**config.mk**
```make
export PLATFORM = ihp-sg13g2
export DESIGN_NAME = target_box_detect
export DESIGN_NICKNAME = d
export VERILOG_FILES = /design/src/rtl/target_box_detect.sv
export SDC_FILE = /design/constraint.sdc
export NUM_CORES = 1
export LEC_CHECK = 0
export ABC_AREA = 0
export BUFFER_PORTS_ARGS = -buffer_cell sg13g2_buf_4
export CAP_MARGIN = 40
export CELL_PAD_IN_SITES_DETAIL_PLACEMENT = 0
export CELL_PAD_IN_SITES_GLOBAL_PLACEMENT = 1
export CORE_MARGIN = 20
export CORE_UTILIZATION = 30
export CTS_CLUSTER_SIZE = 5
export DETAILED_ROUTE_END_ITERATION = 16
export MAX_ROUTING_LAYER = Metal4
export PLACE_DENSITY = 0.53
export SYNTH_ARGS = -nofsm -noshare
export SYNTH_HDL_FRONTEND = slang
export SYNTH_SLANG_ARGS = --single-unit
```
**constraint.sdc**
```tcl
create_clock -name sclk -period 2 [get_ports sclk]
set_clock_uncertainty 0.15 [all_clocks]
set_input_delay 0.3 -clock sclk [delete_from_list [all_inputs] [get_ports sclk]]
set_output_delay 0.3 -clock sclk [all_outputs]
set_load 0.005 [all_outputs]
```
**src/rtl/target_box_detect.sv**
```systemverilog
// target_box_detect: per-frame bounding box and foreground count of a mask.
// Build macro BOX_OVERLAY_EN draws the published box onto data_o.
module target_box_detect #(
    parameter int          H_ACTIVE   = 640,
    parameter int          V_ACTIVE   = 480,
    parameter int          MIN_PIXELS = 64,
    parameter logic [15:0] BOX_COLOR  = 16'hF800
) (
    input  logic        sclk,
    input  logic        s_rst_n,
    input  logic        vsync_i,
    input  logic        hsync_i,
    input  logic        data_en_i,
    input  logic [15:0] bin_data_i,
    output logic        vsync_o,
    output logic        hsync_o,
    output logic        data_en_o,
    output logic [15:0] data_o,
    output logic [10:0] box_x_min,
    output logic [10:0] box_x_max,
    output logic [10:0] box_y_min,
    output logic [10:0] box_y_max,
    output logic [19:0] pix_cnt,
    output logic        box_valid,
    output logic        box_update
);

    localparam logic [10:0] LP_H   = 11'(H_ACTIVE);
    localparam logic [10:0] LP_V   = 11'(V_ACTIVE);
    localparam logic [19:0] LP_MIN = 20'(MIN_PIXELS);

    typedef enum logic [1:0] {
        WAIT_SYNC = 2'd0,
        ACCUM     = 2'd1,
        PUBLISH   = 2'd2
    } state_t;

    state_t      r_state;
    state_t      w_next;
    logic        w_publish;

    logic        r_vs_d;
    logic        r_de_d;
    logic        w_vs_rise;
    logic        w_line_end;
    logic [10:0] r_x;
    logic [10:0] r_y;
    logic [10:0] w_x;
    logic [10:0] w_y;
    logic        w_hit;

    logic        r_pend;
    logic [19:0] r_cnt;
    logic [10:0] r_xmin;
    logic [10:0] r_xmax;
    logic [10:0] r_ymin;
    logic [10:0] r_ymax;

    logic        w_use_hit;
    logic        w_take;
    logic        w_empty;
    logic [19:0] w_b_cnt;
    logic [10:0] w_b_xmin;
    logic [10:0] w_b_xmax;
    logic [10:0] w_b_ymin;
    logic [10:0] w_b_ymax;
    logic [19:0] w_n_cnt;
    logic [10:0] w_n_xmin;
    logic [10:0] w_n_xmax;
    logic [10:0] w_n_ymin;
    logic [10:0] w_n_ymax;

    logic [15:0] w_pix_out;

    // A vsync rise restarts the frame on this very pixel, so it is column/row 0
    assign w_vs_rise  = vsync_i & ~r_vs_d;
    assign w_line_end = r_de_d & ~data_en_i;
    assign w_x        = w_vs_rise ? 11'd0 : r_x;
    assign w_y        = w_vs_rise ? 11'd0 : r_y;
    assign w_hit      = data_en_i & bin_data_i[0] & (w_x < LP_H) & (w_y < LP_V);

    // Edge detectors and pixel position counters (saturating, never wrap)
    always_ff @(posedge sclk or negedge s_rst_n) begin
        if (!s_rst_n) begin
            r_vs_d <= 1'b0;
            r_de_d <= 1'b0;
            r_x    <= 11'd0;
            r_y    <= 11'd0;
        end else begin
            r_vs_d <= vsync_i;
            r_de_d <= data_en_i;
            if (data_en_i) begin
                r_x <= (&w_x) ? w_x : w_x + 11'd1;
            end else if (w_vs_rise || w_line_end) begin
                r_x <= 11'd0;
            end
            if (w_vs_rise) begin
                r_y <= 11'd0;
            end else if (w_line_end && !(&r_y)) begin
                r_y <= r_y + 11'd1;
            end
        end
    end

    // Frame state register
    always_ff @(posedge sclk or negedge s_rst_n) begin
        if (!s_rst_n) begin
            r_state <= WAIT_SYNC;
        end else begin
            r_state <= w_next;
        end
    end

    // Next state and selection of the accumulator base for this pixel
    always_comb begin
        w_next    = r_state;
        w_publish = 1'b0;
        w_use_hit = 1'b1;
        w_b_cnt   = r_cnt;
        w_b_xmin  = r_xmin;
        w_b_xmax  = r_xmax;
        w_b_ymin  = r_ymin;
        w_b_ymax  = r_ymax;
        unique case (r_state)
            WAIT_SYNC: begin
                w_b_cnt   = 20'd0;
                w_b_xmin  = 11'd0;
                w_b_xmax  = 11'd0;
                w_b_ymin  = 11'd0;
                w_b_ymax  = 11'd0;
                w_use_hit = w_vs_rise;
                if (w_vs_rise) w_next = ACCUM;
            end
            ACCUM: begin
                // Old frame is frozen; the rising-edge pixel waits in r_pend
                w_use_hit = ~w_vs_rise;
                if (w_vs_rise) w_next = PUBLISH;
            end
            PUBLISH: begin
                w_publish = 1'b1;
                w_next    = ACCUM;
                w_b_cnt   = {19'd0, r_pend};
                w_b_xmin  = 11'd0;
                w_b_xmax  = 11'd0;
                w_b_ymin  = 11'd0;
                w_b_ymax  = 11'd0;
            end
            default: w_next = WAIT_SYNC;
        endcase
    end

    // Fold the current pixel into the selected base
    always_comb begin
        w_take   = w_hit & w_use_hit;
        w_empty  = (w_b_cnt == 20'd0);
        w_n_cnt  = w_b_cnt;
        w_n_xmin = w_b_xmin;
        w_n_xmax = w_b_xmax;
        w_n_ymin = w_b_ymin;
        w_n_ymax = w_b_ymax;
        if (w_take) begin
            w_n_cnt  = (&w_b_cnt) ? w_b_cnt : w_b_cnt + 20'd1;
            w_n_xmin = (w_empty || w_x < w_b_xmin) ? w_x : w_b_xmin;
            w_n_xmax = (w_empty || w_x > w_b_xmax) ? w_x : w_b_xmax;
            w_n_ymin = (w_empty || w_y < w_b_ymin) ? w_y : w_b_ymin;
            w_n_ymax = (w_empty || w_y > w_b_ymax) ? w_y : w_b_ymax;
        end
    end

    // Frame accumulators
    always_ff @(posedge sclk or negedge s_rst_n) begin
        if (!s_rst_n) begin
            r_pend <= 1'b0;
            r_cnt  <= 20'd0;
            r_xmin <= 11'd0;
            r_xmax <= 11'd0;
            r_ymin <= 11'd0;
            r_ymax <= 11'd0;
        end else begin
            r_pend <= (r_state == ACCUM) & w_vs_rise & w_hit;
            r_cnt  <= w_n_cnt;
            r_xmin <= w_n_xmin;
            r_xmax <= w_n_xmax;
            r_ymin <= w_n_ymin;
            r_ymax <= w_n_ymax;
        end
    end

    // Published box, count and update pulse
    always_ff @(posedge sclk or negedge s_rst_n) begin
        if (!s_rst_n) begin
            box_x_min  <= 11'd0;
            box_x_max  <= 11'd0;
            box_y_min  <= 11'd0;
            box_y_max  <= 11'd0;
            pix_cnt    <= 20'd0;
            box_valid  <= 1'b0;
            box_update <= 1'b0;
        end else begin
            box_update <= w_publish;
            if (w_publish) begin
                pix_cnt <= r_cnt;
                if (r_cnt == 20'd0) begin
                    box_x_min <= 11'd0;
                    box_x_max <= 11'd0;
                    box_y_min <= 11'd0;
                    box_y_max <= 11'd0;
                    box_valid <= 1'b0;
                end else begin
                    box_x_min <= r_xmin;
                    box_x_max <= r_xmax;
                    box_y_min <= r_ymin;
                    box_y_max <= r_ymax;
                    box_valid <= (r_cnt >= LP_MIN);
                end
            end
        end
    end

`ifdef BOX_OVERLAY_EN
    logic w_in_x;
    logic w_in_y;
    logic w_on_col;
    logic w_on_row;
    logic w_edge;

    assign w_in_x    = (w_x >= box_x_min) && (w_x <= box_x_max);
    assign w_in_y    = (w_y >= box_y_min) && (w_y <= box_y_max);
    assign w_on_col  = ((w_x == box_x_min) || (w_x == box_x_max)) && w_in_y;
    assign w_on_row  = ((w_y == box_y_min) || (w_y == box_y_max)) && w_in_x;
    assign w_edge    = box_valid & data_en_i & (w_on_col | w_on_row);
    assign w_pix_out = w_edge ? BOX_COLOR : bin_data_i;
`else
    logic [15:0] w_unused_color;

    assign w_unused_color = BOX_COLOR;
    assign w_pix_out      = bin_data_i;
`endif

    // Video path, one register stage
    always_ff @(posedge sclk or negedge s_rst_n) begin
        if (!s_rst_n) begin
            vsync_o   <= 1'b0;
            hsync_o   <= 1'b0;
            data_en_o <= 1'b0;
            data_o    <= 16'd0;
        end else begin
            vsync_o   <= vsync_i;
            hsync_o   <= hsync_i;
            data_en_o <= data_en_i;
            data_o    <= w_pix_out;
        end
    end

endmodule

```
# Yosys cells after proc, flatten, opt, wreduce, memory -nomap -nowiden
# Cells that the tools add are included.
[word_totals] regBits=174 output_inout_bits=85 wordCells=94 in_bits=21
[op_classes] n_mux=32 bitwise=11 add_sub_neg=3 n_reduce_logical=17 n_eq_ne=4 order_cmp=7
[ops] operator="$mux 11" n=23
[ops] operator="$logic_not 20->1" n=2
[ops] operator="$mux 20" n=2
[ops] operator="$pmux 20 s2" n=1
[ops] operator="$add 11x1->11 const B" n=2
[ops] operator="$gt 11x11->1" n=2
[ops] operator="$lt 11x11->1" n=2
[ops] operator="$reduce_and 11->1" n=2
[ops] operator="$add 20x1->20 const B" n=1
[ops] operator="$ge 20x7->1 const B" n=1
[ops] operator="$reduce_and 20->1" n=1
[ops] operator="$lt 11x10->1 const B" n=1
[ops] operator="$lt 11x9->1 const B" n=1
[ops] operator="$and 1x1->1" n=8
[ops] operator="$pmux 2 s3" n=1
[ops] operator="$logic_or 1x1->1" n=5
[ops] operator="$mux 2" n=2
[ops] operator="$ne 2x2->1 const B" n=2
[ops] operator="$reduce_bool 2->1" n=2
[ops] operator="$not 1->1" n=3
[ops] operator="$eq 2x1->1 const B" n=1
[ops] operator="$eq 2x2->1 const B" n=1
[ops] operator="$logic_not 2->1" n=1
[ops] operator="$mux 1" n=2
[ops] operator="5 further kinds" n=5

# Logic depth before layout (Yosys ltp)
# Gate-level depths: netlist of the first run.
[depth] ltp_word=8 mapped_depth=13

# Worst setup path after synthesis of the first run
# Ideal clock, no wire load.
[synth_path] path_kind="input-to-reg" start="input vsync_i" end="register r_cnt[14]" arrival_ns=1.529 path_slack_ns=0.205 required_ns=1.734 stages=11 path_buffers=3 setup_time_ns=0.116 path_cell_list="nor2b_2 buf_8 a21o_1 nand4_1 buf_4 nor4_2 and3_1 buf_8 nand2_2 mux2_1 and2_1"
[synth_via] elab_chain_cells=7 elab_cells_between_ends=11
[synth_lines] item="from (decl)" line_no="11" text="input logic vsync_i,"
[synth_lines] item="$and 1x1->1 *" line_no="76" text="assign w_vs_rise = vsync_i & ~r_vs_d;"
[synth_lines] item="$mux 11" line_no="78" text="assign w_x = w_vs_rise ? 11'd0 : r_x;"
[synth_lines] item="$lt 11x10->1" line_no="80" text="assign w_hit = data_en_i & bin_data_i[0] & (w_x < LP_H) & (w_y < LP_V);"
[synth_lines] item="$and 1x1->1 (2 in series)" line_no="80"
[synth_lines] item="$and 1x1->1 *" line_no="154" text="w_take = w_hit & w_use_hit;"
[synth_lines] item="$mux 20 *" line_no="161" text="if (w_take) begin"
[synth_lines] item="net w_n_cnt[14]" line_no="67" text="logic [19:0] w_n_cnt;"
[synth_lines] item="to (signal assigned)" line_no="181" text="r_cnt <= w_n_cnt;"
[synth_lines] item="to (decl)" line_no="53" text="logic [19:0] r_cnt;"
# The timed path passes the listed nets; every way through them passes the cells marked *.
# A chain may end at the register's enable or synchronous reset.

==> impl_metrics.csv, run 1 <==
group,metric,value,unit
cells_and_area,drive_gt1_share,16.2,%
hold_path,min-delay-start,"data_en_i",
routing,wl_per_cell,29.8,µm
cells_and_area,stdcell_area,20000,µm²
pwr,swShare,20.6,%
die,taps,0,
cells_and_area,final_core_util,38.1,%
hold_path,whs_path_depth,2,
setup_path,reg2reg_depth,12,
grt,grt_start_max_net_pins,17,
clock_tree,cts_tree,"done",
setup_path,critPathLaunch,"vsync_o$_DFF_PN0_",
timing,hold_viol_final,0,
die,die_area,73800,µm²
die,initial_core_util,30.7,%
pwr,p_sw,2070,µW
timing,rsz0062_at_grt,"false",
outcome,violations,"max-fanout violations",
timing,tightest_slew,0.276,ns
die,die_w,272,µm
logic_synthesis,synthFlopType,"dfrbpq_1",
routing,wl_metal3,17900,µm
routing,drt-initial-drc-count,252,
timing,fin_crit,1.86,ns
timing,post-route-worst-setup-slack,0.143,ns
setup_path,critPathKind,"reg -> reg",
placed_design,gp_congestion,0.597,
cells_and_area,nFillCells,3327,
pwr,combPwrFrac,13.1,%
run,drv_cap,0,
timing,fmax,538,MHz
routing,routed_wl,36500,µm
logic_synthesis,yosysWarningCount,1,
logic_synthesis,synth_area,16100,µm²
pwr,finalPower,10100,µW
die,fp-row-count,60,
pwr,power_frac_seq,51.0,%
logic_synthesis,synth-seq-cells,174,
logic_synthesis,synthCells,940,
pwr,irDropWorstVdd,0.00813,V
clock_tree,clockRootBuffer,"buf_8",
die,die_height,272,µm
setup_path,cp-end-kind,"flip-flop",
placed_design,dp_slack,-0.0190,ns
pwr,leakage,2.15,µW
pwr,powerDensity,504,nW/µm²
timing,finalSetupViolCount,0,
grt,antenna_found_initial,0,
setup_path,crit_required,2.09,ns
grt,overflow,0,
clock_tree,cts_buffer_depth,3,
pwr,p_int,7990,µW
clock_tree,cts_sinks,174,
logic_synthesis,synth_area_per_cell,17.1,µm²
grt,grt_pass1_wl,55300,µm
placed_design,numPortBuffers,105,
cells_and_area,nNetsFinal,1234,
setup_path,regToRegStartpoint,"vsync_o$_DFF_PN0_",
routing,viasPerCell,5.88,
clock_tree,cts_buffers,49,
die,core,52500,µm²
hold_path,min_path_type,"in -> reg",
routing,wl_metal2,18000,µm
routing,wl_metal4,516,µm
routing,antenna_left,0,
timing,relSlewSlack,89.0,%
cells_and_area,area_delta_synth_final,24.0,%
clock_tree,cts_max_level,5,
timing,maxSlewViolCount,0,
pwr,clockPowerShare,36.0,%
routing,drc,0,
cells_and_area,antennaDiodeCount,0,
outcome,status,"finished with violations",
setup_path,crit_arrival,1.95,ns
logic_synthesis,synth_top_area_share,52.9,%
grt,grt_pass1_vias,7809,
clock_tree,clk_pin_slew,0.03,ns
logic_synthesis,seq_area_frac_synth,52.9,%
timing,period_share,92.9,%
timing,fanout_violations,1,
placed_design,dp.cells,1142,
routing,vias,7201,
logic_synthesis,yosys.area.top_type,"dfrbpq_1",
setup_path,worstSetupStartpointType,"flip-flop",
die,ioPinCount,106,
logic_synthesis,syn_nets,961,
placed_design,placed_area,18100,µm²
placed_design,post-dp-hpwl,28200,µm
logic_synthesis,ys_types,40,
setup_path,critPathMaxFanout,8,
clock_tree,clk_latency,0.38,ns
logic_synthesis,yosys-top-cells-area,"dfrbpq_1, o21ai_1, a22oi_1, mux2_1, nand2_1",
setup_path,ff2ff_setup_slack,0.14,ns
grt,grt_usage,9.03,%
routing,dr.pass1.iters,4,
cells_and_area,stdcell_count,1225,
==> cells in the mapped netlist (all sizes together), types with 20 or more instances <==
master / count
dfrbpq: 174
o21ai: 95
inv: 88
nand2: 81
buf: 75
nor2: 68
a22oi: 59
a21oi: 39
mux2: 33
and2: 25
nand2b: 25
nor3: 23
a21o: 20
nand3: 20
==> power groups by stage <==
| stage | Clock [µW] | Sequential [µW] | Combinational (µW) |
|---|---|---|---|
| finish | 3620 | 5130 | 1310 |
| global route | 3840 | 5150 | 1450 |
| CTS | 3690 | 5130 | 1330 |
| detailed placement | 0 | 5180 | 1300 |
| global placement | 0 | 5180 | 1310 |
| floorplan | 0 | 5120 | 784 |
==> final cells by class <==
cell class / count / area [µm²] / area share, %
multi-input combinational: 603 / 6180 / 30.9
sequential: 174 / 8520 / 42.7
inverter: 88 / 486 / 2.44
clock inverter: 14 / 76.2 / 0.382
timing repair buffer: 297 / 3200 / 16.0
clock buffer: 49 / 1500 / 7.53
==> sequential cells by signal, indices dropped and copies added (netlist names) <==
register,count
pix_cnt,20
r_cnt,20
data_o,16
box_x_max,11
box_x_min,11
box_y_max,11
box_y_min,11
r_x,11
r_xmax,11
r_xmin,11
r_y,11
r_ymax,11
r_ymin,11
r_state,2
box_update,1
box_valid,1
data_en_o,1
hsync_o,1
r_pend,1
vsync_o,1
==> cells by family (layout without fill, tap and decap cells) <==
group	count (synthesis)	count (layout)	synth area share, %
xor+xnor	26	26	2.34
flops	174	174	52.9
compound gates	227	227	14.4
simple gates	317	317	17.8
mux	33	33	3.72
buf+inv	163	448	8.75
==> cells in the final DEF, fill, tap and decap left out, drive strengths merged, types with 23 or more instances in the layout <==
master	instances
a21oi	39
a22oi	59
and2	25
buf	328
dfrbpq	174
inv	102
mux2	33
nand2	81
nand2b	25
nor2	68
nor3	23
o21ai	95
==> worst max-delay path: stages (launching register included) <==
cell and delay, ns:
dfrbpq_1 0.20, buf_1 0.13, nor2b_2 0.07, buf_8 0.09, buf_1 0.14, o21ai_1 0.12, nand4_1 0.12, and3_1 0.12
o21ai_1 0.15, nor2b_2 0.20, buf_2 0.13, nand2_1 0.05, nand3_1 0.06
==> per-stage QoR <==
| stage | hold slack, ns | setup TNS (ns) |
|---|---|---|
| 2_1_floorplan | 0.120 | 0 |
| 6_report | 0.0242 | 0 |
| 4_1_cts | 0.00441 | 0 |
| 3_5_place_dp | 0.129 | -0.0333 |
| 3_3_place_gp | 0.128 | 0 |
| 5_1_grt | 0.0150 | 0 |
==> final timing paths <==
| check | endpoint |
|---|---|
| min in group asynchronous | box_x_max[5]$_DFFE_PN0P_ |
| max reg2reg | r_ymin[7]$_DFF_PN0_ |
| max | r_ymin[7]$_DFF_PN0_ |
| min | data_en_o$_DFF_PN0_ |
| min reg2reg | pix_cnt[18]$_DFFE_PN0P_ |
| max in group asynchronous | box_x_min[4]$_DFFE_PN0P_ |
==> timing repair <==
| item | in CTS | in global routing |
|---|---|---|
| hold buffers | 18 | 0 |
| setup endpoints to repair | 0 | 27 |
| resized for setup | 0 | 2 |
| endpoints found under the hold margin | 19 | 0 |
| setup buffers | 0 | 2 |
==> layer usage <==
| layer | share of wire, % | GRT usage, % | vias to the layer above |
|---|---|---|---|
| Metal1 | - | - | 3894 |
| Metal2 | 49 | 14.7 | 3226 |
| Metal3 | 49 | 11.7 | 81 |
| Metal4 | 1.4 | 0.0645 | 0 |
| Metal5 | 0 | - | - |
Note: power is estimated with default switching activity, not from simulation.
==> run 2, diff against run 1 <==
Settings changed: ABC_AREA 0 to 1, PLACE_DENSITY 0.53 to 0.54.
==> run 2 against run 1 <==
  * The run still ends with max-fanout violations unresolved
  * Critical path depth is 2 higher
  * Register-to-register slack worse by 0.04 ns
  * Combinational power is 24% higher
  * Sequential cell count stayed put
  * Global-route usage is 0.41 points higher
  * Final area is 1.6% higher
  * Largest cell class unchanged
==> impl_metrics.csv, run 2 <==
group,metric,value,unit
routing,drt-initial-drc-count,252,
timing,fmax,524,MHz
placed_design,placed_area,18200,µm²
pwr,leakage,1.92,µW
setup_path,crit_arrival,2.01,ns
hold_path,min_path_type,"in -> async",
routing,wl_per_cell,26.1,µm
cells_and_area,antennaDiodeCount,0,
setup_path,worstSetupStartpointType,"input port",
routing,vias,7538,
pwr,powerDensity,515,nW/µm²
cells_and_area,layout_common_cells,"nand2_1, buf_1, dfrbpq_1",
timing,post-route-worst-setup-slack,0.0917,ns
clock_tree,clk_latency,0.37,ns
pwr,swShare,20.8,%
pwr,p_int,8260,µW
setup_path,cp-end-kind,"flip-flop",
setup_path,critPathKind,"in -> reg",
logic_synthesis,synth_area,15200,µm²
pwr,combPwrFrac,15.5,%
setup_path,regToRegEndpoint,"r_cnt[13]$_DFF_PN0_",
logic_synthesis,synth-seq-cells,174,
grt,overflow,0,
grt,grt_usage,9.45,%
cells_and_area,reg_top3,"pix_cnt x20, r_cnt x20, data_o x16",
timing,finalSetupViolCount,0,
clock_tree,cts_max_level,5,
cells_and_area,drive_gt1_share,17.0,%
timing,fin_crit,1.91,ns
routing,dr.pass1.iters,4,
setup_path,reg2reg_depth,14,
routing,antenna_left,0,
logic_synthesis,yosys-top-cells-area,"dfrbpq_1, nand2_1, nand3_1, o21ai_1, inv_1",
timing,hold_viol_final,0,
setup_path,crit_chain,"dlygate4sd3_1 -> nand2_2 -> nor2_2 -> nand2_2 -> nor3_2 -> nand4_1 -> nor3_2 -> nand3_1 -> nor3_2 -> nand2_2 -> buf_1 -> o21ai_1 -> nand2b_1 -> nand2_1",
routing,routed_wl,35800,µm
pwr,irDropWorstVdd,0.0116,V
setup_path,path_buf_inv,2,
cells_and_area,nNetsFinal,1383,
setup_path,slowest_stage,"dlygate4sd3_1",
die,die_w,265,µm
grt,antenna_found_initial,0,
placed_design,post-dp-hpwl,27700,µm
cells_and_area,layout_commonest_cell,"nand2_1",
outcome,status,"finished with violations",
setup_path,critPathMaxFanout,3,
logic_synthesis,synth_area_per_cell,15.0,µm²
clock_tree,clockRootBuffer,"buf_8",
setup_path,critPathMaxStageDelay,0.36,ns
logic_synthesis,yosys.area.top_type,"dfrbpq_1",
die,die_area,70300,µm²
die,die_height,265,µm
timing,tns,0,ns
cells_and_area,stdcell_area,20300,µm²
logic_synthesis,seq_area_frac_synth,56.1,%
logic_synthesis,synthFlopType,"dfrbpq_1",
die,fp-row-count,58,
logic_synthesis,yosysMostFrequentCell,"nand2_1",
placed_design,dp_slack,-0.152,ns
logic_synthesis,synth_top_area_share,56.1,%
clock_tree,cts_buffers,49,
logic_synthesis,syn_nets,1032,
pwr,power_frac_seq,50.1,%
logic_synthesis,yosysWarningCount,1,
cells_and_area,area_delta_synth_final,33.5,%
die,taps,0,
clock_tree,cts_tree,"done",
setup_path,regToRegStartpoint,"vsync_o$_DFF_PN0_",
grt,grt_pass1_vias,8290,
cells_and_area,nFillCells,3129,
placed_design,numPortBuffers,105,
die,initial_core_util,30.9,%
timing,period_share,95.4,%
placed_design,gp_congestion,0.594,
setup_path,cp_top_family,"simple AND/OR/NAND/NOR gates",
routing,drc,0,
timing,tightest_slew,0.299,ns
clock_tree,cts_sinks,174,
cells_and_area,ff_latch_area,8530,µm²
grt,grt_pass1_wl,55600,µm
logic_synthesis,ys_types,27,
clock_tree,cts_buffer_depth,3,
run,drv_cap,0,
routing,viasPerCell,5.49,
timing,maxSlewViolCount,0,
logic_synthesis,synth_common_cells,"nand2_1, dfrbpq_1, inv_1",
grt,grt_start_max_net_pins,17,
pwr,p_sw,2170,µW
setup_path,ff2ff_setup_slack,0.10,ns
outcome,violations,"max-fanout violations",
die,core,49300,µm²
die,ioPinCount,106,
setup_path,crit_required,2.11,ns
pwr,clockPowerShare,34.4,%
timing,rsz0062_at_grt,"true",
clock_tree,clk_pin_slew,0.03,ns
timing,relSlewSlack,88.1,%
timing,fanout_violations,1,
logic_synthesis,synthCells,1011,
cells_and_area,multi_input_area,5560,µm²
run 2: layer usage:
metal / GRT usage, % / wire [µm] / up-vias
Metal1: - / - / 4124
Metal2: 14.5 / 17100 / 3365
Metal4: 0 / 186 / 0
Metal3: 12.9 / 18600 / 49
Metal5: - / 0 / -
run 2: worst max-delay path by stage:
stage,to,slack (ns),start,depth (start not counted)
floorplan,r_cnt[6]$_DFF_PN0_,-0.08,vsync_i,14
global placement,r_ymin[2]$_DFF_PN0_,-0.14,vsync_i,21
detailed placement,r_ymin[2]$_DFF_PN0_,-0.15,vsync_i,21
CTS,r_ymin[6]$_DFF_PN0_,0.01,vsync_o$_DFF_PN0_,19
global route,r_cnt[6]$_DFF_PN0_,-0.04,vsync_o$_DFF_PN0_,14
finish,r_cnt[13]$_DFF_PN0_,0.09,bin_data_i[0],14
run 2: layout make-up:
type	count	share of cell area (%)
Multi-Input combinational cell	637	27.4
Clock buffer	49	7.41
Timing Repair Buffer	345	18.6
Clock inverter	14	0.376
Sequential cell	174	42.0
Inverter	155	4.18
run 2: logic make-up after synthesis:
group	synth area share [%]
AND/OR/NAND/NOR	24.9
buffers and inverters	7.84
flip-flops	56.1
AO/OA/AOI/OAI	9.69
multiplexers	0.955
XOR/XNOR	0.573
run 2: what timing repair did:
| item | CTS | global route |
|---|---|---|
| setup buffers | 0 | 11 |
| hold buffers | 18 | 0 |
| hold endpoints to repair | 18 | 0 |
| setup endpoints to repair | 0 | 72 |
| resized for setup | 0 | 38 |
run 2: through the flow:
stage	utilization [%]	hold slack (ns)	cells	total power (µW)
floorplan	-	0.122	1011	5870
global placement	36.9	0.131	1283	6850
detailed placement	36.9	0.135	1283	6840
CTS	40.7	0.0261	1364	10500
global route	41.2	0.0204	1374	10900
finish	41.2	0.0371	1374	10400
run 2: power groups by stage:
stage	Sequential, µW	Combinational, µW	Clock (µW)
after global routing	5260	1800	3820
after CTS	5230	1600	3660
after detailed placement	5270	1570	0
after global placement	5270	1580	0
after floorplan	5230	640	0
final	5230	1620	3590
==> run 3, diff against run 2 <==
Settings changed: CTS_CLUSTER_DIAMETER from default to 200, SETUP_SLACK_MARGIN from default to 0.2.
==> run 3 against run 2 <==
  * Worst hold slack better by 0.012 ns
  * First-iteration DRC count decreased by 13%
  * Largest power group unchanged
  * Global-route usage down 0.27 points
  * Wire length fell by 2.3%
  * Critical endpoint is now r_xmax[0]$_DFF_PN0_
  * Non-clock buffer count rose by 10
  * Sequential power is essentially flat
  * The run still ends with max-fanout violations unresolved
  * Die area unchanged
  * Count of clock-buffer cells in the layout stayed put
==> impl_metrics.csv, run 3 (synthesis results as in run 2) <==
group,metric,value,unit
cells_and_area,final_core_util,42.1,%
placed_design,dp_slack,-0.0947,ns
routing,dr.pass1.iters,4,
outcome,status,"finished with violations",
grt,antenna_found_initial,0,
die,core,49300,µm²
grt,grt_pass1_wl,54500,µm
clock_tree,cts_sinks,174,
timing,maxSlewViolCount,0,
timing,finalSetupViolCount,0,
cells_and_area,reg_top3,"pix_cnt x20, r_cnt x20, data_o x16",
timing,tns,0,ns
cells_and_area,antennaDiodeCount,0,
cells_and_area,drive_gt1_share,22.9,%
cells_and_area,area_delta_synth_final,36.5,%
setup_path,crit_required,2.11,ns
die,ioPinCount,106,
setup_path,cp-end-kind,"flip-flop",
routing,drt-initial-drc-count,219,
routing,wl_per_cell,25.3,µm
setup_path,critPathKind,"reg -> reg",
placed_design,post-dp-hpwl,27100,µm
setup_path,crit_arrival,1.96,ns
die,die_w,265,µm
clock_tree,cts_buffer_depth,3,
routing,drc,0,
timing,fmax,539,MHz
die,taps,0,
grt,grt_usage,9.18,%
placed_design,numPortBuffers,105,
setup_path,critPathLaunch,"vsync_o$_DFF_PN0_",
routing,antenna_left,0,
routing,vias,7495,
timing,period_share,92.8,%
routing,routed_wl,35000,µm
hold_path,whs_path_depth,2,
grt,grt_pass1_vias,8293,
die,fp-row-count,58,
outcome,violations,"max-fanout violations",
timing,rsz0062_at_grt,"true",
timing,fanout_violations,1,
setup_path,reg2reg_depth,22,
routing,viasPerCell,5.42,
setup_path,worstSetupStartpointType,"flip-flop",
die,die_area,70300,µm²
pwr,leakage,1.90,µW
pwr,irDropWorstVdd,0.0260,V
die,initial_core_util,30.9,%
timing,hold_viol_final,0,
timing,fin_crit,1.86,ns
grt,overflow,0,
pwr,finalPower,10400,µW
setup_path,critPathMaxFanout,8,
setup_path,regToRegStartpoint,"vsync_o$_DFF_PN0_",
clock_tree,cts_buffers,49,
clock_tree,clockRootBuffer,"buf_8",
clock_tree,cts_tree,"done",
cells_and_area,layout_commonest_cell,"buf_1",
clock_tree,clk_latency,0.37,ns
placed_design,gp_congestion,0.583,
timing,post-route-worst-setup-slack,0.144,ns
hold_path,min_path_type,"in -> reg",
die,die_height,265,µm
cells_and_area,layout_common_cells,"buf_1, dfrbpq_1, nand2_1",
cells_and_area,nNetsFinal,1393,
clock_tree,cts_max_level,5,
run,drv_cap,0,
hold_path,min-delay-start,"data_en_i",
grt,grt_start_max_net_pins,17,
timing,hold_ws,0.0491,ns
timing,tightest_slew,0.316,ns
timing,relSlewSlack,87.4,%
clock_tree,clk_pin_slew,0.03,ns
pwr,powerDensity,503,nW/µm²
==> run 3: layer usage <==
metal	part of all wire [%]	global-route usage [%]	wire, µm
Metal5	0	-	0
Metal2	54	15.9	19000
Metal3	45	11.1	15800
Metal4	0.54	0	189
==> run 3: where the power goes <==
group	switching (µW)	total, µW	internal, µW
logic	852	1620	773
registers	115	5220	5110
clock network	1200	3600	2390
==> run 3: critical path, stage by stage, from the launching register on <==
cell,delay [ns]
dfrbpq_2,0.19
inv_2,0.03
nand2_2,0.08
buf_2,0.11
buf_8,0.09
buf_8,0.07
nand2_2,0.04
nand2_2,0.04
o21ai_1,0.07
a21oi_1,0.06
o21ai_1,0.09
nand2_1,0.06
nand2_1,0.04
nand2_1,0.06
nand2_2,0.04
nand2_2,0.05
nand2_2,0.03
o21ai_1,0.06
nand2_2,0.08
nand2_2,0.09
buf_8,0.10
nand2b_1,0.04
nand2_1,0.04
==> run 3: through the flow <==
step           area [µm²]  instances
2_1_floorplan       15300       1011
3_3_place_gp        18100       1279
3_5_place_dp        18100       1279
4_1_cts             20200       1368
5_1_grt             20800       1384
6_report            20800       1384
==> run 3: cell type report <==
type	instances	area [µm²]
fill	3149	28500
sequential	174	8530
multi-input combinational	637	5800
timing repair buffer	355	3980
clock buffer	49	1500
inverter	155	862
clock inverter	14	76.2
==> run 3: worst paths after layout <==
check	end	slack, ns
worst max register to register	r_xmax[0]$_DFF_PN0_	0.14
worst max-delay path	r_xmax[0]$_DFF_PN0_	0.14
max in group asynchronous	r_ymin[1]$_DFF_PN0_	1.09
worst min-delay path	data_en_o$_DFF_PN0_	0.05
min in group asynchronous	r_xmax[2]$_DFF_PN0_	0.19
worst min register to register	box_y_max[2]$_DFFE_PN0P_	0.15
==> run 3: what timing repair did <==
action	4_1_cts	5_1_grt
pin swaps	8	26
gates resized for setup	31	93
endpoints found under the setup margin	68	72
setup buffers	8	16
hold buffers	18	0
gates cloned	0	0
hold endpoints to repair	18	0
